This run uses the ASAP7 PDK with modified .lib files. The gates' delay, capacitance and power values were changed, so the results differ from those of the original ASAP7. The other PDK files (.lef, .gds, wire RC) are unchanged.

### src/rtl/riscpkg.sv
// ---------------------------------------------------------------------------
// riscpkg -- shared definitions for the 8-bit RISC write-back path.
//
// Contents:
//   DW, AW       data width and register address width
//   wb_state_e   write-back FSM state encoding (IDLE = 0, WAIT_MEM = 1)
//   wb_entry_t   pending-write buffer entry {dest, data, is_load}
//   LD_ERR_DATA  value written to the register file when a load times out
// ---------------------------------------------------------------------------
package riscpkg;

  localparam int DW = 8;
  localparam int AW = 2;

  typedef enum logic {
    IDLE     = 1'b0,
    WAIT_MEM = 1'b1
  } wb_state_e;

  localparam int ENTRY_DEST_W = AW;
  localparam int ENTRY_DATA_W = DW;
  localparam int ENTRY_W      = ENTRY_DEST_W + ENTRY_DATA_W + 1;

  typedef struct packed {
    logic [ENTRY_DEST_W-1:0] dest;
    logic [ENTRY_DATA_W-1:0] data;
    logic                    is_load;
  } wb_entry_t;

  localparam logic [DW-1:0] LD_ERR_DATA = 8'hFF;

endpackage

### src/rtl/wb_fifo.sv
// ---------------------------------------------------------------------------
// wb_fifo -- circular pending-write buffer for the write-back stage.
//
// Ports:
//   clk, rst         clock, asynchronous active-low reset
//   push_i           write push_entry_i at the tail (ignored when full)
//   push_entry_i     entry to append
//   pop_i            drop the head entry (ignored when empty)
//   full_o, empty_o  occupancy flags
//   head_o           oldest entry (valid only when !empty_o)
//   ent_valid_o      per-entry valid, in age order (index 0 = head)
//   ent_dest_o       per-entry destination, in age order
//   ent_is_load_o    per-entry load flag, in age order
//   ent_data_o       per-entry ALU data, in age order
//
// DEPTH must be a power of two (>= 2) so the pointers wrap naturally.
// ---------------------------------------------------------------------------
module wb_fifo
  import riscpkg::*;
#(
  parameter int DEPTH = 2
) (
  input  logic                         clk,
  input  logic                         rst,
  input  logic                         push_i,
  input  wb_entry_t                    push_entry_i,
  input  logic                         pop_i,
  output logic                         full_o,
  output logic                         empty_o,
  output wb_entry_t                    head_o,
  output logic [DEPTH-1:0]             ent_valid_o,
  output logic [DEPTH-1:0][AW-1:0]     ent_dest_o,
  output logic [DEPTH-1:0]             ent_is_load_o,
  output logic [DEPTH-1:0][DW-1:0]     ent_data_o
);

  localparam int PW = $clog2(DEPTH);

  typedef logic [PW:0] cnt_t;

  wb_entry_t       mem_q [DEPTH];
  logic [PW-1:0]   wr_ptr_q;
  logic [PW-1:0]   rd_ptr_q;
  cnt_t            count_q;
  logic            do_push;
  logic            do_pop;

  assign full_o  = (count_q == cnt_t'(DEPTH));
  assign empty_o = (count_q == '0);

  // Acceptance uses only the registered occupancy: a pop in the same cycle
  // does not open a slot for a push while full.
  assign do_push = push_i && !full_o;
  assign do_pop  = pop_i && !empty_o;

  always_ff @(posedge clk or negedge rst) begin
    if (!rst) begin
      wr_ptr_q <= '0;
      rd_ptr_q <= '0;
      count_q  <= '0;
    end else begin
      if (do_push) wr_ptr_q <= wr_ptr_q + 1'b1;
      if (do_pop)  rd_ptr_q <= rd_ptr_q + 1'b1;
      case ({do_push, do_pop})
        2'b10:   count_q <= count_q + 1'b1;
        2'b01:   count_q <= count_q - 1'b1;
        default: count_q <= count_q;
      endcase
    end
  end

  // Entry storage carries no control state, so it needs no reset.
  always_ff @(posedge clk) begin
    if (do_push) mem_q[wr_ptr_q] <= push_entry_i;
  end

  assign head_o = mem_q[rd_ptr_q];

  // Present every slot in age order so consumers can pick the youngest match
  // without knowing the pointer position.
  for (genvar gi = 0; gi < DEPTH; gi++) begin : g_age
    logic [PW-1:0] slot;
    assign slot              = rd_ptr_q + PW'(gi);
    assign ent_valid_o[gi]   = (cnt_t'(gi) < count_q);
    assign ent_dest_o[gi]    = mem_q[slot].dest;
    assign ent_is_load_o[gi] = mem_q[slot].is_load;
    assign ent_data_o[gi]    = mem_q[slot].data;
  end

endmodule

### src/rtl/wb_stage.sv
// ---------------------------------------------------------------------------
// wb_stage -- write-back stage of the 8-bit RISC pipeline.
//
// Buffers completed execute results, waits for memory data on loads and
// drives the register-file write port. Flags read-after-write hazards
// against the decode stage's source registers.
//
// Ports:
//   clk, rst                 clock, asynchronous active-low reset
//   res_valid/res_ready      execute result handshake (ready = buffer not full)
//   res_dest/res_data        destination register and ALU result
//   res_is_load              result is a load; data arrives on mem_rdata
//   mem_rvalid/mem_rdata     one-cycle load data pulse
//   rd_addr_a/rd_addr_b      decode source addresses
//   regaddrc                 {write dest or rd_addr_a, rd_addr_b}
//   RegCR                    register-file write enable
//   wb_in / wb_AorD          write mux inputs 0 (ALU) / 1 (load)
//   mux2CR                   write mux select
//   hazard                   decode must stall
//   ld_err                   sticky load-timeout flag
//
// Optional build macro WB_BYPASS_EN adds fwd_a_valid/fwd_b_valid and
// fwd_a_data/fwd_b_data, forwarding the youngest matching ALU result; hazard
// then asserts only when that youngest match is a load.
// ---------------------------------------------------------------------------
module wb_stage
  import riscpkg::*;
#(
  parameter int DEPTH   = 2,
  parameter int TIMEOUT = 15
) (
  input  logic            clk,
  input  logic            rst,
  input  logic            res_valid,
  output logic            res_ready,
  input  logic [AW-1:0]   res_dest,
  input  logic [DW-1:0]   res_data,
  input  logic            res_is_load,
  input  logic            mem_rvalid,
  input  logic [DW-1:0]   mem_rdata,
  input  logic [AW-1:0]   rd_addr_a,
  input  logic [AW-1:0]   rd_addr_b,
  output logic [2*AW-1:0] regaddrc,
  output logic            RegCR,
  output logic [DW-1:0]   wb_in,
  output logic [DW-1:0]   wb_AorD,
  output logic            mux2CR,
  output logic            hazard,
`ifdef WB_BYPASS_EN
  output logic            fwd_a_valid,
  output logic            fwd_b_valid,
  output logic [DW-1:0]   fwd_a_data,
  output logic [DW-1:0]   fwd_b_data,
`endif
  output logic            ld_err
);

  localparam int CW = $clog2(TIMEOUT + 1);

  // -------------------------------------------------------------------------
  // Pending-write buffer
  // -------------------------------------------------------------------------
  wb_entry_t                 push_entry;
  wb_entry_t                 head;
  logic                      fifo_full;
  logic                      fifo_empty;
  logic                      pop;
  logic [DEPTH-1:0]          ent_valid;
  logic [DEPTH-1:0][AW-1:0]  ent_dest;
  logic [DEPTH-1:0]          ent_is_load;
  logic [DEPTH-1:0][DW-1:0]  ent_data;

  assign push_entry = '{dest: res_dest, data: res_data, is_load: res_is_load};
  assign res_ready  = !fifo_full;

  wb_fifo #(
    .DEPTH (DEPTH)
  ) u_fifo (
    .clk           (clk),
    .rst           (rst),
    .push_i        (res_valid),
    .push_entry_i  (push_entry),
    .pop_i         (pop),
    .full_o        (fifo_full),
    .empty_o       (fifo_empty),
    .head_o        (head),
    .ent_valid_o   (ent_valid),
    .ent_dest_o    (ent_dest),
    .ent_is_load_o (ent_is_load),
    .ent_data_o    (ent_data)
  );

  // -------------------------------------------------------------------------
  // Write-back FSM
  // -------------------------------------------------------------------------
  wb_state_e        state_q, state_d;
  logic [CW-1:0]    cnt_q, cnt_d;
  logic             we_q, we_d;
  logic             sel_q, sel_d;
  logic             err_q, err_d;
  logic [AW-1:0]    dest_q, dest_d;
  logic [DW-1:0]    alu_q, alu_d;
  logic [DW-1:0]    ld_q, ld_d;

  always_comb begin
    state_d = state_q;
    cnt_d   = cnt_q;
    we_d    = 1'b0;
    sel_d   = sel_q;
    err_d   = err_q;
    dest_d  = dest_q;
    alu_d   = alu_q;
    ld_d    = ld_q;
    pop     = 1'b0;

    case (state_q)
      IDLE: begin
        if (!fifo_empty) begin
          if (head.is_load) begin
            state_d = WAIT_MEM;
            cnt_d   = '0;
          end else begin
            we_d   = 1'b1;
            sel_d  = 1'b0;
            alu_d  = head.data;
            dest_d = head.dest;
            pop    = 1'b1;
          end
        end
      end

      WAIT_MEM: begin
        cnt_d = cnt_q + 1'b1;
        if (mem_rvalid) begin
          we_d    = 1'b1;
          sel_d   = 1'b1;
          ld_d    = mem_rdata;
          dest_d  = head.dest;
          pop     = 1'b1;
          state_d = IDLE;
        end else if (cnt_q == CW'(TIMEOUT - 1)) begin
          // Counter reaches TIMEOUT on this edge: give up and write the
          // error marker so the destination register is not left stale.
          we_d    = 1'b1;
          sel_d   = 1'b1;
          ld_d    = LD_ERR_DATA;
          dest_d  = head.dest;
          err_d   = 1'b1;
          pop     = 1'b1;
          state_d = IDLE;
        end
      end

      default: state_d = IDLE;
    endcase
  end

  always_ff @(posedge clk or negedge rst) begin
    if (!rst) begin
      state_q <= IDLE;
      cnt_q   <= '0;
      we_q    <= 1'b0;
      sel_q   <= 1'b0;
      err_q   <= 1'b0;
      dest_q  <= '0;
      alu_q   <= '0;
      ld_q    <= '0;
    end else begin
      state_q <= state_d;
      cnt_q   <= cnt_d;
      we_q    <= we_d;
      sel_q   <= sel_d;
      err_q   <= err_d;
      dest_q  <= dest_d;
      alu_q   <= alu_d;
      ld_q    <= ld_d;
    end
  end

  assign RegCR    = we_q;
  assign mux2CR   = sel_q;
  assign wb_in    = alu_q;
  assign wb_AorD  = ld_q;
  assign ld_err   = err_q;
  // The upper address field is shared between the write port and read port A.
  assign regaddrc = {(we_q ? dest_q : rd_addr_a), rd_addr_b};

  // -------------------------------------------------------------------------
  // Hazard detection (and optional forwarding), one slice per source port
  // -------------------------------------------------------------------------
  logic [1:0][AW-1:0] src_addr;
  logic [1:0]         port_haz;

  assign src_addr = {rd_addr_b, rd_addr_a};

`ifdef WB_BYPASS_EN
  logic [1:0]          fwd_valid;
  logic [1:0][DW-1:0]  fwd_data;
`endif

  for (genvar gp = 0; gp < 2; gp++) begin : g_port
    logic [DEPTH-1:0] hit;
    logic             inflight_hit;

    for (genvar gi = 0; gi < DEPTH; gi++) begin : g_ent
      assign hit[gi] = ent_valid[gi] && (ent_dest[gi] == src_addr[gp]);
    end

    assign inflight_hit = we_q && (dest_q == src_addr[gp]);

`ifdef WB_BYPASS_EN
    logic            match;
    logic            match_load;
    logic [DW-1:0]   match_data;

    // The in-flight write is older than every buffered entry; scanning the
    // buffer head-to-tail lets the youngest match overwrite older ones.
    // An in-flight load write is treated as a load (no forwarding).
    always_comb begin
      match      = inflight_hit;
      match_load = sel_q;
      match_data = alu_q;
      for (int i = 0; i < DEPTH; i++) begin
        if (hit[i]) begin
          match      = 1'b1;
          match_load = ent_is_load[i];
          match_data = ent_data[i];
        end
      end
    end

    assign port_haz[gp]  = match && match_load;
    assign fwd_valid[gp] = match && !match_load;
    assign fwd_data[gp]  = (match && !match_load) ? match_data : '0;
`else
    assign port_haz[gp] = inflight_hit || (|hit);
`endif
  end

  assign hazard = |port_haz;

`ifdef WB_BYPASS_EN
  assign fwd_a_valid = fwd_valid[0];
  assign fwd_b_valid = fwd_valid[1];
  assign fwd_a_data  = fwd_data[0];
  assign fwd_b_data  = fwd_data[1];
`else
  // Entry payload is only needed for forwarding.
  logic unused_fifo_payload;
  assign unused_fifo_payload = ^{ent_is_load, ent_data};
`endif

endmodule
### config.mk
export PLATFORM = asap7
export DESIGN_NAME = wb_stage
export DESIGN_NICKNAME = d
export VERILOG_FILES = /design/src/rtl/riscpkg.sv /design/src/rtl/wb_fifo.sv /design/src/rtl/wb_stage.sv
export SDC_FILE = /design/constraint.sdc
export NUM_CORES = 1
export LEC_CHECK = 0
export BC_NLDM_LIB_FILES = /design/modified/asap7sc7p5t_AO_RVT_FF_nldm_211120.lib /design/modified/asap7sc7p5t_INVBUF_RVT_FF_nldm_220122.lib /design/modified/asap7sc7p5t_OA_RVT_FF_nldm_211120.lib /design/modified/asap7sc7p5t_SIMPLE_RVT_FF_nldm_211120.lib /design/modified/asap7sc7p5t_SEQ_RVT_FF_nldm_220123.lib
export BUFFER_PORTS_ARGS = -buffer_cell BUFx2_ASAP7_75t_R
export CAP_MARGIN = 20
export CORE_ASPECT_RATIO = 0.7
export CORE_MARGIN = 1
export CORE_UTILIZATION = 55
export CORNER = BC
export DETAILED_ROUTE_END_ITERATION = 6
export GPL_ROUTABILITY_DRIVEN = 0
export GPL_TIMING_DRIVEN = 0
export PLACE_DENSITY = 0.87
export SLEW_MARGIN = 10
export SYNTH_ARGS = -nofsm -noshare
export SYNTH_HDL_FRONTEND = slang
export SYNTH_SLANG_ARGS = --single-unit
### constraint.sdc
# times in ps, capacitances in fF
create_clock -name clk -period 380 [get_ports clk]
set_input_delay 57 -clock clk [delete_from_list [all_inputs] [get_ports clk]]
set_output_delay 57 -clock clk [all_outputs]
set_load 0.5 [all_outputs]
### asap7_excerpts/config.mk
# From asap7/config.mk (excerpt)
# The design's config.mk overrides what is set with ?=.
export DONT_USE_CELLS          = *x1p*_ASAP7* *xp*_ASAP7*
export DONT_USE_CELLS          += SDF* ICG*
export PLACE_DENSITY ?= 0.60
export MIN_ROUTING_LAYER       ?= M2
export MIN_CLK_ROUTING_LAYER   ?= M4
export MAX_ROUTING_LAYER       ?= M7
### asap7_excerpts/tech.lef
# From asap7/lef/asap7_tech_1x_201209.lef (excerpt)
LAYER M2
  TYPE ROUTING ;
  DIRECTION HORIZONTAL ;
  WIDTH 0.018 ;
  PITCH 0.045 0.036 ;
END M2
LAYER M3
  TYPE ROUTING ;
  DIRECTION VERTICAL ;
  PITCH 0.036 ;
  WIDTH 0.018 ;
END M3
LAYER M4
  TYPE ROUTING ;
  DIRECTION HORIZONTAL ;
  PITCH 0.048 ;
  WIDTH 0.024 ;
END M4
LAYER M5
  TYPE ROUTING ;
  DIRECTION VERTICAL ;
  PITCH 0.048 ;
  WIDTH 0.024 ;
END M5
LAYER M6
  TYPE ROUTING ;
  DIRECTION HORIZONTAL ;
  PITCH 0.064 ;
  WIDTH 0.032 ;
END M6
LAYER M7
  TYPE ROUTING ;
  DIRECTION VERTICAL ;
  PITCH 0.064 ;
  WIDTH 0.032 ;
  TYPE ROUTING ;
  DIRECTION VERTICAL ;
END M7
# From asap7/lef/asap7sc7p5t_28_R_1x_220121a.lef (excerpt)
SITE asap7sc7p5t
  CLASS CORE ;
  SIZE 0.054 BY 0.270 ;
END asap7sc7p5t
### asap7_excerpts/setRC.tcl
# From asap7/setRC.tcl (excerpt)
# kohm/um and fF/um, for estimates until the routed wires are extracted.
set_layer_rc -layer M2 -resistance 4.62311E-02 -capacitance 1.84542E-01
set_layer_rc -layer M3 -resistance 3.63251E-02 -capacitance 1.53955E-01
set_layer_rc -layer M4 -resistance 2.03083E-02 -capacitance 1.89434E-01
set_layer_rc -layer M5 -resistance 1.93005E-02 -capacitance 1.71593E-01
set_layer_rc -layer M6 -resistance 1.18619E-02 -capacitance 1.76146E-01
set_layer_rc -layer M7 -resistance 1.25311E-02 -capacitance 1.47030E-01
set_wire_rc -signal -resistance 3.23151E-02 -capacitance 1.73323E-01
set_wire_rc -clock -resistance 5.13971E-02 -capacitance 1.44549E-01
### asap7_excerpts/modified/cells.lib
/* Modified .lib (not the original ASAP7 values) */
/* Excerpt of the modified library that the flow read. It holds, for a selection of cell families,
   the type with the most total area after synthesis. Some cells of the worst setup path after
   layout are included. Some of that path's arcs have their delay table, with only the index points
   near the path's slews and loads. Of an arc's conditions, only those that set its delay on the
   path are kept. Further tables are examples, with their first few index points only. Units and
   nominal conditions, the same in each file, are given once. Everything else is left out. */
/* /design/modified/asap7sc7p5t_AO_RVT_FF_nldm_211120.lib (modified) */
library (asap7sc7p5t_AO_RVT_FF_nldm_211120) {
  delay_model : table_lookup;
  capacitive_load_unit (1,ff);
  leakage_power_unit : "1pW";
  time_unit : "1ps";
  voltage_unit : "1V";
  input_threshold_pct_fall : 50;
  input_threshold_pct_rise : 50;
  nom_voltage : 0.77;
  output_threshold_pct_fall : 50;
  output_threshold_pct_rise : 50;
  slew_lower_threshold_pct_fall : 10;
  slew_lower_threshold_pct_rise : 10;
  slew_upper_threshold_pct_fall : 90;
  slew_upper_threshold_pct_rise : 90;
  lu_table_template (delay_template_7x7_x1) {
    variable_1 : input_net_transition;
    variable_2 : total_output_net_capacitance;
  }
  power_lut_template (power_template_7x7_x1) {
    variable_1 : input_transition_time;
    variable_2 : total_output_net_capacitance;
  }
  cell (AO21x1_ASAP7_75t_R) {
    area : 0.08748;
    leakage_power () {
      value : 53.3098;
    }
    pin (Y) {
      direction : output;
      function : "(A1 * A2) + (B)";
      max_capacitance : 46.08;
      internal_power () {
        related_pin : "B";
        when : "(!A1 * !A2)";
        rise_power (power_template_7x7_x1) {
          index_1 ("5, 10");
          index_2 ("0.72, 1.44");
          values ( \
            "0.11958, 0.125206", \
            "0.113839, 0.118468" \
          );
        }
      }
    }
    pin (A1) {
      direction : input;
      capacitance : 0.564207;
    }
    pin (A2) {
      direction : input;
      capacitance : 0.577097;
    }
    pin (B) {
      direction : input;
      capacitance : 0.577361;
    }
  }
  cell (AO22x1_ASAP7_75t_R) {
    area : 0.13122;
    pin (Y) {
      direction : output;
      function : "(A1 * A2) + (B1 * B2)";
      max_capacitance : 46.08;
      timing () {
        related_pin : "A2";
        timing_sense : positive_unate;
        timing_type : combinational;
        when : "(A1 * !B1 * B2)";
        cell_fall (delay_template_7x7_x1) {
          index_1 ("5, 10");
          index_2 ("0.72, 1.44");
          values ( \
            "24.5352, 27.7971", \
            "26.0938, 29.3637" \
          );
        }
      }
    }
    pin (A1) {
      direction : input;
      capacitance : 0.37776;
    }
    pin (A2) {
      direction : input;
      capacitance : 0.410495;
    }
    pin (B1) {
      direction : input;
      capacitance : 0.399932;
    }
    pin (B2) {
      direction : input;
      capacitance : 0.424177;
    }
  }
}
/* /design/modified/asap7sc7p5t_INVBUF_RVT_FF_nldm_220122.lib (modified) */
library (asap7sc7p5t_INVBUF_RVT_FF_nldm_211120) {
  lu_table_template (delay_template_7x7_x1) {
    variable_1 : input_net_transition;
    variable_2 : total_output_net_capacitance;
  }
  cell (BUFx2_ASAP7_75t_R) {
    area : 0.0729;
    leakage_power () {
      value : 38.2706;
    }
    pin (Y) {
      direction : output;
      function : "A";
      max_capacitance : 92.16;
      timing () {
        related_pin : "A";
        timing_sense : positive_unate;
        timing_type : combinational;
        cell_fall (delay_template_7x7_x1) {
          index_1 ("5, 10, 20");
          index_2 ("1.44, 2.88");
          values ( \
            "14.0649, 16.3858", \
            "15.7847, 18.1074", \
            "19.0665, 21.3984" \
          );
        }
      }
    }
    pin (A) {
      direction : input;
      capacitance : 0.507797;
    }
  }
  cell (BUFx3_ASAP7_75t_R) {
    area : 0.08748;
    pin (Y) {
      direction : output;
      function : "A";
      max_capacitance : 92.16;
      timing () {
        related_pin : "A";
        timing_sense : positive_unate;
        timing_type : combinational;
        cell_fall (delay_template_7x7_x1) {
          index_1 ("20, 40");
          index_2 ("2.88, 5.76, 11.52, 23.04");
          values ( \
            "19.4054, 22.2558, 27.3088, 36.8456", \
            "24.3532, 27.33, 32.4825, 42.0645" \
          );
        }
      }
    }
    pin (A) {
      direction : input;
      capacitance : 0.610291;
    }
  }
  cell (INVx1_ASAP7_75t_R) {
    area : 0.04374;
    leakage_power () {
      value : 15.9819;
    }
    pin (Y) {
      direction : output;
      function : "!A";
      max_capacitance : 46.08;
      timing () {
        related_pin : "A";
        timing_sense : negative_unate;
        timing_type : combinational;
        cell_rise (delay_template_7x7_x1) {
          index_1 ("5, 10, 20");
          index_2 ("0.72, 1.44");
          values ( \
            "6.48656, 8.95298", \
            "8.33247, 11.0532", \
            "10.9448, 14.5588" \
          );
        }
      }
    }
    pin (A) {
      direction : input;
      capacitance : 0.581159;
    }
  }
}
/* /design/modified/asap7sc7p5t_OA_RVT_FF_nldm_211120.lib (modified) */
library (asap7sc7p5t_OA_RVT_FF_nldm_211120) {
  lu_table_template (delay_template_7x7_x1) {
    variable_1 : input_net_transition;
    variable_2 : total_output_net_capacitance;
  }
  cell (OA21x2_ASAP7_75t_R) {
    area : 0.10206;
    leakage_power () {
      value : 95.8983;
    }
    pin (Y) {
      direction : output;
      function : "(A1 * B) + (A2 * B)";
      max_capacitance : 92.16;
      timing () {
        related_pin : "A1";
        timing_sense : positive_unate;
        timing_type : combinational;
        cell_rise (delay_template_7x7_x1) {
          index_1 ("5, 10, 20");
          index_2 ("1.44, 2.88");
          values ( \
            "14.6755, 17.05", \
            "16.0468, 18.4218", \
            "18.6759, 21.0265" \
          );
        }
      }
    }
    pin (A1) {
      direction : input;
      capacitance : 0.568888;
    }
    pin (A2) {
      direction : input;
      capacitance : 0.596611;
    }
    pin (B) {
      direction : input;
      capacitance : 0.585415;
    }
  }
}
/* /design/modified/asap7sc7p5t_SIMPLE_RVT_FF_nldm_211120.lib (modified) */
library (asap7sc7p5t_SIMPLE_RVT_FF_nldm_250407) {
  lu_table_template (delay_template_7x7) {
    variable_1 : input_net_transition;
    variable_2 : total_output_net_capacitance;
  }
  power_lut_template (power_template_7x7) {
    variable_1 : input_transition_time;
    variable_2 : total_output_net_capacitance;
  }
  cell (AND2x2_ASAP7_75t_R) {
    area : 0.08748;
    cell_leakage_power : 37.4697;
    leakage_power () {
      value : 37.4697;
    }
    pin (Y) {
      direction : output;
      function : "(A * B)";
      max_capacitance : 92.16;
      timing () {
        related_pin : "A";
        timing_sense : positive_unate;
        timing_type : combinational;
        cell_fall (delay_template_7x7) {
          index_1 ("10, 20, 40");
          index_2 ("1.44, 2.88");
          values ( \
            "18.3037, 20.8082", \
            "21.9954, 24.5011", \
            "27.8406, 30.4568" \
          );
        }
      }
    }
    pin (A) {
      direction : input;
      capacitance : 0.508974;
    }
    pin (B) {
      direction : input;
      capacitance : 0.51931;
    }
  }
  cell (NAND2x1_ASAP7_75t_R) {
    area : 0.08748;
    cell_leakage_power : 52.5764;
    leakage_power () {
      value : 52.5764;
    }
    pin (Y) {
      direction : output;
      function : "(!A) + (!B)";
      max_capacitance : 46.08;
      timing () {
        related_pin : "A";
        timing_sense : negative_unate;
        timing_type : combinational;
        cell_rise (delay_template_7x7) {
          index_1 ("5, 10, 20");
          index_2 ("0.72, 1.44, 2.88");
          values ( \
            "12.4855, 15.7091, 21.9754", \
            "15.1243, 18.3672, 24.6761", \
            "19.7938, 23.6523, 30.21" \
          );
        }
      }
      internal_power () {
        related_pin : "B";
        rise_power (power_template_7x7) {
          index_1 ("5, 10");
          index_2 ("0.72, 1.44, 2.88");
          values ( \
            "0.207194, 0.22653, 0.244222", \
            "0.188973, 0.205749, 0.225262" \
          );
        }
      }
    }
    pin (A) {
      direction : input;
      capacitance : 0.895553;
    }
    pin (B) {
      direction : input;
      capacitance : 0.896856;
    }
  }
  cell (NOR2x1_ASAP7_75t_R) {
    area : 0.08748;
    cell_leakage_power : 21.5603;
    leakage_power () {
      value : 21.5603;
    }
    pin (Y) {
      direction : output;
      function : "(!A * !B)";
      max_capacitance : 46.08;
      timing () {
        related_pin : "A";
        timing_sense : negative_unate;
        timing_type : combinational;
        cell_rise (delay_template_7x7) {
          index_1 ("5, 10");
          index_2 ("0.72, 1.44, 2.88");
          values ( \
            "7.41358, 9.47765, 13.5147", \
            "8.74522, 10.8752, 14.9324" \
          );
        }
      }
    }
    pin (A) {
      direction : input;
      capacitance : 0.926024;
    }
    pin (B) {
      direction : input;
      capacitance : 0.938561;
    }
  }
  cell (OR3x1_ASAP7_75t_R) {
    area : 0.08748;
    cell_leakage_power : 38.5876;
    leakage_power () {
      value : 38.5876;
    }
    pin (Y) {
      direction : output;
      function : "(A) + (B) + (C)";
      max_capacitance : 46.08;
      timing () {
        related_pin : "A";
        timing_sense : positive_unate;
        timing_type : combinational;
        cell_rise (delay_template_7x7) {
          index_1 ("5, 10");
          index_2 ("0.72, 1.44");
          values ( \
            "12.5818, 15.2033", \
            "14.3542, 16.979" \
          );
        }
      }
    }
    pin (A) {
      direction : input;
      capacitance : 0.62101;
    }
    pin (B) {
      direction : input;
      capacitance : 0.582528;
    }
    pin (C) {
      direction : input;
      capacitance : 0.613955;
    }
  }
  cell (TIEHIx1_ASAP7_75t_R) {
    area : 0.04374;
    cell_leakage_power : 0.458368;
    leakage_power () {
      value : 0.458368;
    }
    pin (H) {
      direction : output;
      function : "1";
    }
  }
  cell (XOR2x2_ASAP7_75t_R) {
    area : 0.16038;
    cell_leakage_power : 63.088;
    leakage_power () {
      value : 63.088;
    }
    pin (Y) {
      direction : output;
      function : "(A * !B) + (!A * B)";
      max_capacitance : 92.16;
      timing () {
        related_pin : "B";
        timing_sense : positive_unate;
        timing_type : combinational;
        when : "!A";
        cell_fall (delay_template_7x7) {
          index_1 ("20, 40");
          index_2 ("1.44, 2.88");
          values ( \
            "28.9809, 32.3265", \
            "34.0795, 37.5007" \
          );
        }
      }
    }
    pin (A) {
      direction : input;
      capacitance : 0.776744;
    }
    pin (B) {
      direction : input;
      capacitance : 0.843757;
    }
  }
}
/* /design/modified/asap7sc7p5t_SEQ_RVT_FF_nldm_220123.lib (modified) */
library (asap7sc7p5t_SEQ_RVT_FF_nldm_220123) {
  lu_table_template (delay_template_7x7) {
    variable_1 : input_net_transition;
    variable_2 : total_output_net_capacitance;
  }
  power_lut_template (passive_power_template_7x1) {
    variable_1 : input_transition_time;
  }
  cell (DFFASRHQNx1_ASAP7_75t_R) {
    area : 0.37908;
    leakage_power () {
      value : 139.19;
    }
    pin (QN) {
      direction : output;
      function : "IQN";
      max_capacitance : 46.08;
      timing () {
        related_pin : "CLK";
        timing_sense : non_unate;
        timing_type : rising_edge;
        cell_fall (delay_template_7x7) {
          index_1 ("20, 40, 80");
          index_2 ("0.72, 1.44");
          values ( \
            "67.0052, 73.4292", \
            "73.8113, 80.2299", \
            "82.8526, 89.2634" \
          );
        }
      }
    }
    pin (CLK) {
      direction : input;
      capacitance : 0.568562;
      internal_power () {
        when : "(!D * !RESETN * !SETN * !QN)";
        rise_power (passive_power_template_7x1) {
          index_1 ("5, 10");
          values ( \
            "0.224115, 0.220872" \
          );
        }
      }
    }
    pin (D) {
      direction : input;
      capacitance : 0.704475;
    }
    pin (RESETN) {
      direction : input;
      capacitance : 0.907287;
    }
    pin (SETN) {
      direction : input;
      capacitance : 1.31584;
    }
    ff (IQN,IQNN) {
      clear : "!SETN";
      clocked_on : "CLK";
      next_state : "!D";
      preset : "!RESETN";
    }
  }
}
# results with the modified .lib
* Word-level counts from Yosys, hierarchy flattened
Memories as Yosys holds them, arrays and structs flattened.
Index checks and enable logic that the tools add are counted.
** Word-level totals
- Register bits after elaboration :: 30
- Memory bits (writable) :: 22
- Bits of input ports :: 27
- Word-level logic and storage cells :: 89
- Memories :: 1
** Memory list
- u_fifo.mem_q :: depth 2, width 11, rd ports 2, clocked after Yosys merged registers in 0, write ports 1, RTL line wb_fifo.sv:41 : wb_entry_t mem_q [DEPTH];
** Operators by class
- Add/subtract/negate cells :: 5
- Magnitude comparators :: 2
- Eq/ne operators :: 14
- Multiplexer cells :: 29
- Bitwise operators :: 4
- Reductions and logical operators :: 23
** Operators with widths (number)
- $mux 8 :: 2
- $mux 1 :: 14
- $eq 2x2->1 :: 6
- $mux 2 :: 5
- $reduce_and 3->1 :: 3
- $logic_and 1x1->1 :: 8
- $mux 4 :: 2
- $pmux 2 s2 :: 2
- $pmux 4 s2 :: 1
- $ne 2x2->1 const B :: 3
- $pmux 1 s2 :: 3
- $reduce_or 2->1 :: 3
- $add 4x1->4 const B :: 1
- $eq 2x2->1 const B :: 2
- $eq 4x4->1 const B :: 1
- $lt 1x2->1 const A :: 2
- $not 1->1 :: 4
- $reduce_and 2->1 :: 2
- $reduce_bool 2->1 :: 2
- $ne 3x2->1 const B :: 1
- $add 1x1->1 const B :: 2
- $add 2x1->2 const B :: 1
- $eq 2x1->1 const B :: 1
- $logic_not 1->1 :: 2
- other kinds (3) :: 4

* Longest topological paths before layout
- Word-level depth :: 7
- Depth in mapped cells :: 7

* Modules after synthesis
From an unflattened synthesis, not the netlist that was laid out.
** Second synthesis, totals
- Cell total of the unflattened synthesis :: 321
- Area total of the unflattened synthesis :: 41.845 um2
** Modules (own cells, without submodules)
- wb_fifo :: times used 1, cells an instance 182, area each 21.374 um2, seq. area each 7.932 um2
- wb_stage :: times used 1, cells an instance 139, area each 20.470 um2, seq. area each 9.856 um2

* Worst setup path after synthesis
OpenSTA, ideal clock, no wires.
- Path type :: register to output
- Start :: register u_fifo.rd_ptr_q
- End :: output hazard
- Data arrival time :: 233.4 ps
- Required time :: 323.0 ps
- Path slack :: 89.6 ps
- Cell stages (with the launch flop) :: 6
- Buffers on the path :: 0
- Path through :: DFFASRHQNx1 AND2x2 AO21x1 XOR2x2 AO22x1 AO222x2
** Between the ends
- Word-level cells in the longest chain between the ends :: 7
- Elaborated cells on any way between the ends :: 15
- Those cells by class :: add/sub: 1; eq/ne: 4; reduce/logical: 9; memory: 1
** Ends and longest elaborated chain
- start, declared :: RTL line wb_fifo.sv:43 : logic [PW-1:0] rd_ptr_q;
- start signal, assigned :: RTL line wb_fifo.sv:63 : if (do_pop) rd_ptr_q <= rd_ptr_q + 1'b1;
- $add 1x1->1 :: RTL line wb_fifo.sv:83 : assign slot = rd_ptr_q + PW'(gi);
- $mem_v2 2x11 (*)
- $eq 2x2->1 :: RTL line wb_stage.sv:206 : assign hit[gi] = ent_valid[gi] && (ent_dest[gi] == src_addr[gp]);
- $logic_and 1x1->1 :: RTL line wb_stage.sv:206
- $reduce_or 2->1 :: RTL line wb_stage.sv:236 : assign port_haz[gp] = inflight_hit || (|hit);
- $logic_or 1x1->1 :: RTL line wb_stage.sv:236
- $reduce_or 2->1 (*) :: RTL line wb_stage.sv:240 : assign hazard = |port_haz;
- end, declared :: RTL line wb_stage.sv:48 : output logic hazard,
Every way passes the cells marked *; elsewhere a longest branch is shown, timed or not.

* Worst setup path after layout
Same ends and word-level chain as after synthesis.

* Cells and area after synthesis, for the excerpt's cell types
** Cells by type
- DFFASRHQNx1 :: number 30, area of all instances 11.372 um2
- AO21x1 :: number 29, area of all instances 2.537 um2
- NAND2x1 :: number 26, area of all instances 2.274 um2
- XOR2x2 :: number 12, area of all instances 1.925 um2
- INVx1 :: number 41, area of all instances 1.793 um2
- OA21x2 :: number 13, area of all instances 1.327 um2
- NOR2x1 :: number 15, area of all instances 1.312 um2
- AND2x2 :: number 11, area of all instances 0.962 um2
- BUFx2 :: number 10, area of all instances 0.729 um2
- OR3x1 :: number 6, area of all instances 0.525 um2
- AO22x1 :: number 2, area of all instances 0.262 um2
- BUFx3 :: number 2, area of all instances 0.175 um2
- TIEHIx1 :: number 1, area of all instances 0.044 um2
- types not in the excerpt (19) :: number 69, area of all instances 12.335 um2
- total :: number 267, area of all instances 37.573 um2

* Worst setup path after layout, arc by arc
Extracted parasitics: loads include the wires, and delays are computed at the effective capacitance, not at the whole load.
** Start of the path
- Path type :: register to output
- Launch clock arrival :: 43.6 ps
** Arc by arc
- DFFASRHQNx1 :: pins CLK->QN, transitions rise->fall, wire delay to the input 0.0 ps, input slew 37.9 ps, fanout 1, load capacitance 0.79 fF, arc delay 73.7 ps, output arrival 117.4 ps
- BUFx3 :: pins A->Y, transitions fall->fall, wire delay to the input 0.1 ps, input slew 23.9 ps, fanout 6, load capacitance 5.85 fF, arc delay 22.8 ps, output arrival 140.2 ps
- AND2x2 :: pins A->Y, transitions fall->fall, wire delay to the input 1.3 ps, input slew 15.3 ps, fanout 1, load capacitance 0.79 fF, arc delay 19.1 ps, output arrival 160.6 ps
- AO21x1 :: pins B->Y, transitions fall->fall, wire delay to the input 0.1 ps, input slew 7.4 ps, fanout 3, load capacitance 2.85 fF, arc delay 29.6 ps, output arrival 190.3 ps
- XOR2x2 :: pins B->Y, transitions fall->fall, wire delay to the input 0.4 ps, input slew 25.6 ps, fanout 1, load capacitance 0.48 fF, arc delay 28.2 ps, output arrival 218.8 ps
- AO22x1 :: pins A2->Y, transitions fall->fall, wire delay to the input 0.0 ps, input slew 8.4 ps, fanout 1, load capacitance 0.65 fF, arc delay 25.2 ps, output arrival 244.1 ps
- AO222x2 :: pins B1->Y, transitions fall->fall, wire delay to the input 0.0 ps, input slew 10.7 ps, fanout 1, load capacitance 0.58 fF, arc delay 40.2 ps, output arrival 284.3 ps
- BUFx2 :: pins A->Y, transitions fall->fall, wire delay to the input 0.0 ps, input slew 13.1 ps, fanout 1, load capacitance 0.68 fF, arc delay 15.6 ps, output arrival 299.9 ps
** End of the path
- Data arrival time :: 300.0 ps
- Required time :: 323.0 ps
- Path slack :: 23.0 ps

# results with the modified .lib
==> impl_metrics.prom <==
# TYPE chip_impl_metric gauge
chip_impl_metric{name="p_leak",unit="nW"} 14.28
chip_impl_metric{name="fin_nets",unit=""} 382
chip_impl_metric{name="synth.distinct_cells",unit=""} 32
chip_impl_info{name="critical_path.startpoint_type",value="register"} 1
chip_impl_info{name="holdCritPathClass",value="in2async"} 1
chip_impl_metric{name="cellInternalPower",unit="uW"} 588.6
chip_impl_metric{name="seq_area_frac_synth",unit="%"} 47.34
chip_impl_metric{name="power.net_switching",unit="uW"} 398.3
chip_impl_metric{name="synth_compound_area_share",unit="%"} 22.04
chip_impl_metric{name="power.density_cell_area",unit="nW/um^2"} 21910
chip_impl_metric{name="layout-drive-gt1-share",unit="%"} 35.96
chip_impl_metric{name="arrival",unit="ps"} 300
chip_impl_metric{name="m4_length",unit="microns"} 71
chip_impl_metric{name="yosys.area_share.adder",unit="%"} 0
chip_impl_info{name="top_flip_flop_cell_by_instance_count_after_synthesis",value="DFFASRHQNx1"} 1
chip_impl_metric{name="synth.top_cell.area_share",unit="%"} 30.27
chip_impl_metric{name="grt_pass1_vias",unit=""} 2367
chip_impl_info{name="ctsRootBufferMaster",value="BUFx2"} 1
chip_impl_info{name="path_delay_family",value="compound AO/OA/AOI/OAI gates"} 1
chip_impl_metric{name="synth.cell_area",unit="sq um"} 37.57
chip_impl_metric{name="xor_xnor_fraction_of_synth_area",unit="%"} 5.549
chip_impl_metric{name="ioPinCount",unit=""} 52
chip_impl_metric{name="path_buf_inv",unit=""} 2
chip_impl_metric{name="grt_pass1_wl",unit="microns"} 1057
chip_impl_metric{name="yosys_warnings",unit=""} 1
chip_impl_metric{name="viasPerCell",unit=""} 6.330
chip_impl_info{name="outcome",value="finished clean"} 1
chip_impl_metric{name="post-cts-setup-buffer-count",unit=""} 0
chip_impl_metric{name="worst_clock_skew",unit="ps"} 5.451
chip_impl_info{name="netlist.top_cell.by_area",value="DFFASRHQNx1"} 1
chip_impl_metric{name="core_area",unit="sq um"} 66.34
chip_impl_metric{name="post_synth_inst_count",unit=""} 267
chip_impl_metric{name="post_cts_hold_buffer_count",unit=""} 0
chip_impl_metric{name="critical_path_peak_fanout",unit=""} 6
chip_impl_metric{name="numCtsBuffers",unit=""} 5
chip_impl_metric{name="htreeDepth",unit=""} 2
chip_impl_info{name="crit-reg2reg-launch",value="u_fifo.count_q[1]"} 1
chip_impl_metric{name="dr_wl_m3",unit="microns"} 279
chip_impl_metric{name="worstRegToRegCells",unit=""} 6
chip_impl_info{name="worstPathCellList",value="BUFx3 > AND2x2 > AO21x1 > XOR2x2 > AO22x1 > AO222x2 > BUFx2"} 1
chip_impl_metric{name="numClockSinks",unit=""} 52
chip_impl_info{name="crit_path_start",value="u_fifo.rd_ptr_q"} 1
chip_impl_metric{name="power_frac_clock",unit="%"} 12.1
chip_impl_info{name="dominant_combinational_cell_family_by_area_after_synthesis",value="compound AO/OA/AOI/OAI gates"} 1
chip_impl_metric{name="timing.max_cap.violations",unit=""} 0
chip_impl_metric{name="finalHoldViolations",unit=""} 0
chip_impl_metric{name="yosys_reg_bits",unit=""} 52
chip_impl_info{name="rsz0062_at_grt",value="false"} 1
chip_impl_metric{name="drt_drc_violations_left",unit=""} 0
chip_impl_metric{name="wire_per_inst",unit="microns"} 1.564
chip_impl_metric{name="worst_path_largest_cell_delay",unit="ps"} 74
chip_impl_info{name="critical_path_class",value="reg2out"} 1
chip_impl_metric{name="path_clk_slew",unit="ps"} 38
chip_impl_metric{name="n_antenna_cell",unit=""} 0
chip_impl_info{name="endpoint_kind",value="primary output"} 1
chip_impl_metric{name="fraction_of_the_mapped_netlist_area_in_simple_logic_gates",unit="%"} 16.53
chip_impl_metric{name="initial_utilization",unit="%"} 56.64
chip_impl_metric{name="netSwitchingFraction",unit="%"} 40.36
chip_impl_metric{name="area_growth",unit="%"} 19.87
chip_impl_metric{name="power.share.combinational",unit="%"} 56.0
chip_impl_metric{name="dr.first_iter.drc_count",unit=""} 48
chip_impl_metric{name="post_synth.cell_area_avg",unit="sq um"} 0.1407
chip_impl_info{name="ys_top_cells_by_count",value="INVx1 (41), DFFASRHQNx1 (30), AO21x1 (29)"} 1
chip_impl_metric{name="num_rows",unit=""} 25
chip_impl_metric{name="vdd.ir_drop.worst",unit="mV"} 6.428
chip_impl_metric{name="grt_start_max_net_pins",unit=""} 31
chip_impl_metric{name="io_buffers",unit=""} 51
chip_impl_metric{name="route.layer.m2.wl",unit="microns"} 245
chip_impl_metric{name="fin_hold_ws",unit="ps"} 1.642
chip_impl_info{name="cpMaxStageDelayCell",value="DFFASRHQNx1"} 1
chip_impl_metric{name="timing.final.max_slew_violations",unit=""} 0
chip_impl_metric{name="grt_util_all_layers",unit="%"} 7.793
chip_impl_info{name="worstReg2RegEnd",value="u_fifo.mem_q[1][9]"} 1
chip_impl_info{name="cts_tree",value="built"} 1
chip_impl_metric{name="min_period_over_period",unit="%"} 93.94
chip_impl_metric{name="fmax",unit="GHz"} 2.801
chip_impl_metric{name="die_y",unit="microns"} 8.915
chip_impl_metric{name="setup_tns",unit="ps"} 0
chip_impl_metric{name="worst-r2r-setup-slack",unit="ps"} 116
chip_impl_metric{name="cts_buffer_depth",unit=""} 2
chip_impl_metric{name="dr.pass1.iters",unit=""} 2
chip_impl_metric{name="num_vias",unit=""} 2570
chip_impl_metric{name="ys_async_sr_fraction",unit="%"} 57.69
chip_impl_metric{name="die_w",unit="microns"} 11.88
chip_impl_metric{name="worstMarginPinSlew",unit="ps"} 117.7
chip_impl_metric{name="clk_latency",unit="ps"} 46
chip_impl_metric{name="period_minus_slack",unit="ps"} 357.0
chip_impl_info{name="most_instantiated_library_cell_after_synthesis",value="INVx1"} 1
chip_impl_metric{name="cts.repair.resized",unit=""} 0
chip_impl_metric{name="postRouteAntennaNets",unit=""} 0
chip_impl_metric{name="power_frac_seq",unit="%"} 31.8
chip_impl_metric{name="setup_violations",unit=""} 0
chip_impl_metric{name="die_footprint",unit="sq um"} 105.9
chip_impl_info{name="netlist_top_cells_area",value="DFFASRHQNx1 (30%), DFFHQNx1 (17%), AO21x1 (6.8%)"} 1
chip_impl_metric{name="cp.required",unit="ps"} 323
chip_impl_metric{name="detailedPlacementHpwl",unit="microns"} 490.9
chip_impl_metric{name="max_slew_margin",unit="%"} 63.21
chip_impl_metric{name="postRouteWirelength",unit="microns"} 635
chip_impl_metric{name="grt_overflow_total",unit=""} 0
==> worst max path at each step <==
stage / endpoint / slack [ps] / cells after the start
finish: hazard / 23 / 7
global route: hazard / 13 / 8
CTS: hazard / 0.5 / 6
detailed placement: hazard / 61 / 6
global placement: hazard / 64 / 6
floorplan: hazard / 90 / 5
==> layout by cell type (no fill, tap or decap), types with 2 or more instances in the layout <==
master / instances
INVx1: 41
AO21x1: 29
NAND2x2: 2
OAI21x1: 7
XOR2x2: 12
AND2x2: 11
AOI22x1: 8
INVx2: 2
DFFHQNx1: 22
AND3x1: 5
BUFx2: 66
BUFx3: 3
TIEHIx1: 30
NOR2x1: 15
BUFx12: 2
AO221x1: 3
DFFASRHQNx1: 30
OA21x2: 13
OR3x1: 6
NAND2x1: 26
OA211x2: 9
AO22x1: 2
==> sequential cells by signal, indices dropped and copies added, names as in the netlist, 2 cells and up <==
register / count
cnt_q: 4
dest_q: 2
u_fifo.count_q: 2
wb_in: 8
u_fifo.mem_q: 22
wb_AorD: 8
==> final cells by class <==
| class | instances | area (sq um) |
|---|---|---|
| inverters | 44 | 1.997 |
| plain buffers | 13 | 1.166 |
| flip-flops and latches | 52 | 17.79 |
| clock inverters | 1 | 0.1021 |
| clock buffers | 7 | 0.8311 |
| well taps | 50 | 1.458 |
| multi-input cells | 157 | 16.58 |
| tie cells | 30 | 1.312 |
| repair buffers | 52 | 3.805 |
| fillers | 360 | 21.30 |
==> cell families (layout without fill, tap and decap cells) <==
family	after synthesis	after routing
buf+inv	57	117
flops	52	52
simple gates	68	68
compound gates	76	76
xor+xnor	13	13
other cells	1	30
==> power groups by stage <==
stage                     registers [mW]  logic (mW)  clock network [mW]
after global routing               0.321       0.584               0.127
after detailed placement           0.323       0.548                   0
after CTS                          0.318       0.549               0.121
after global placement             0.321       0.538                   0
final                              0.314       0.553               0.120
after floorplan                    0.315       0.454                   0
==> stage by stage <==
stage	instances	setup slack (ps)	cell area, sq um	total power, mW	util, %
after floorplan	296	89.62	38.84	0.7689	-
final	406	23.02	45.04	0.9868	67.89
after CTS	405	0.5412	44.95	0.9885	67.76
after global routing	406	13.29	45.04	1.031	67.89
after detailed placement	397	61.02	44.02	0.8710	66.35
after global placement	397	63.61	44.02	0.8598	66.35
==> per-layer routing <==
layer  up-vias  GRT usage (%)  share of wire [%]
M1        1010              -                  -
M2        1373          18.66                 39
M3         148          14.26                 44
M4          39          2.115                 11
M5           0          3.265                6.0
M6           0              0                  0
M7           -              0                  0
Power figures use the tool's default switching activity.
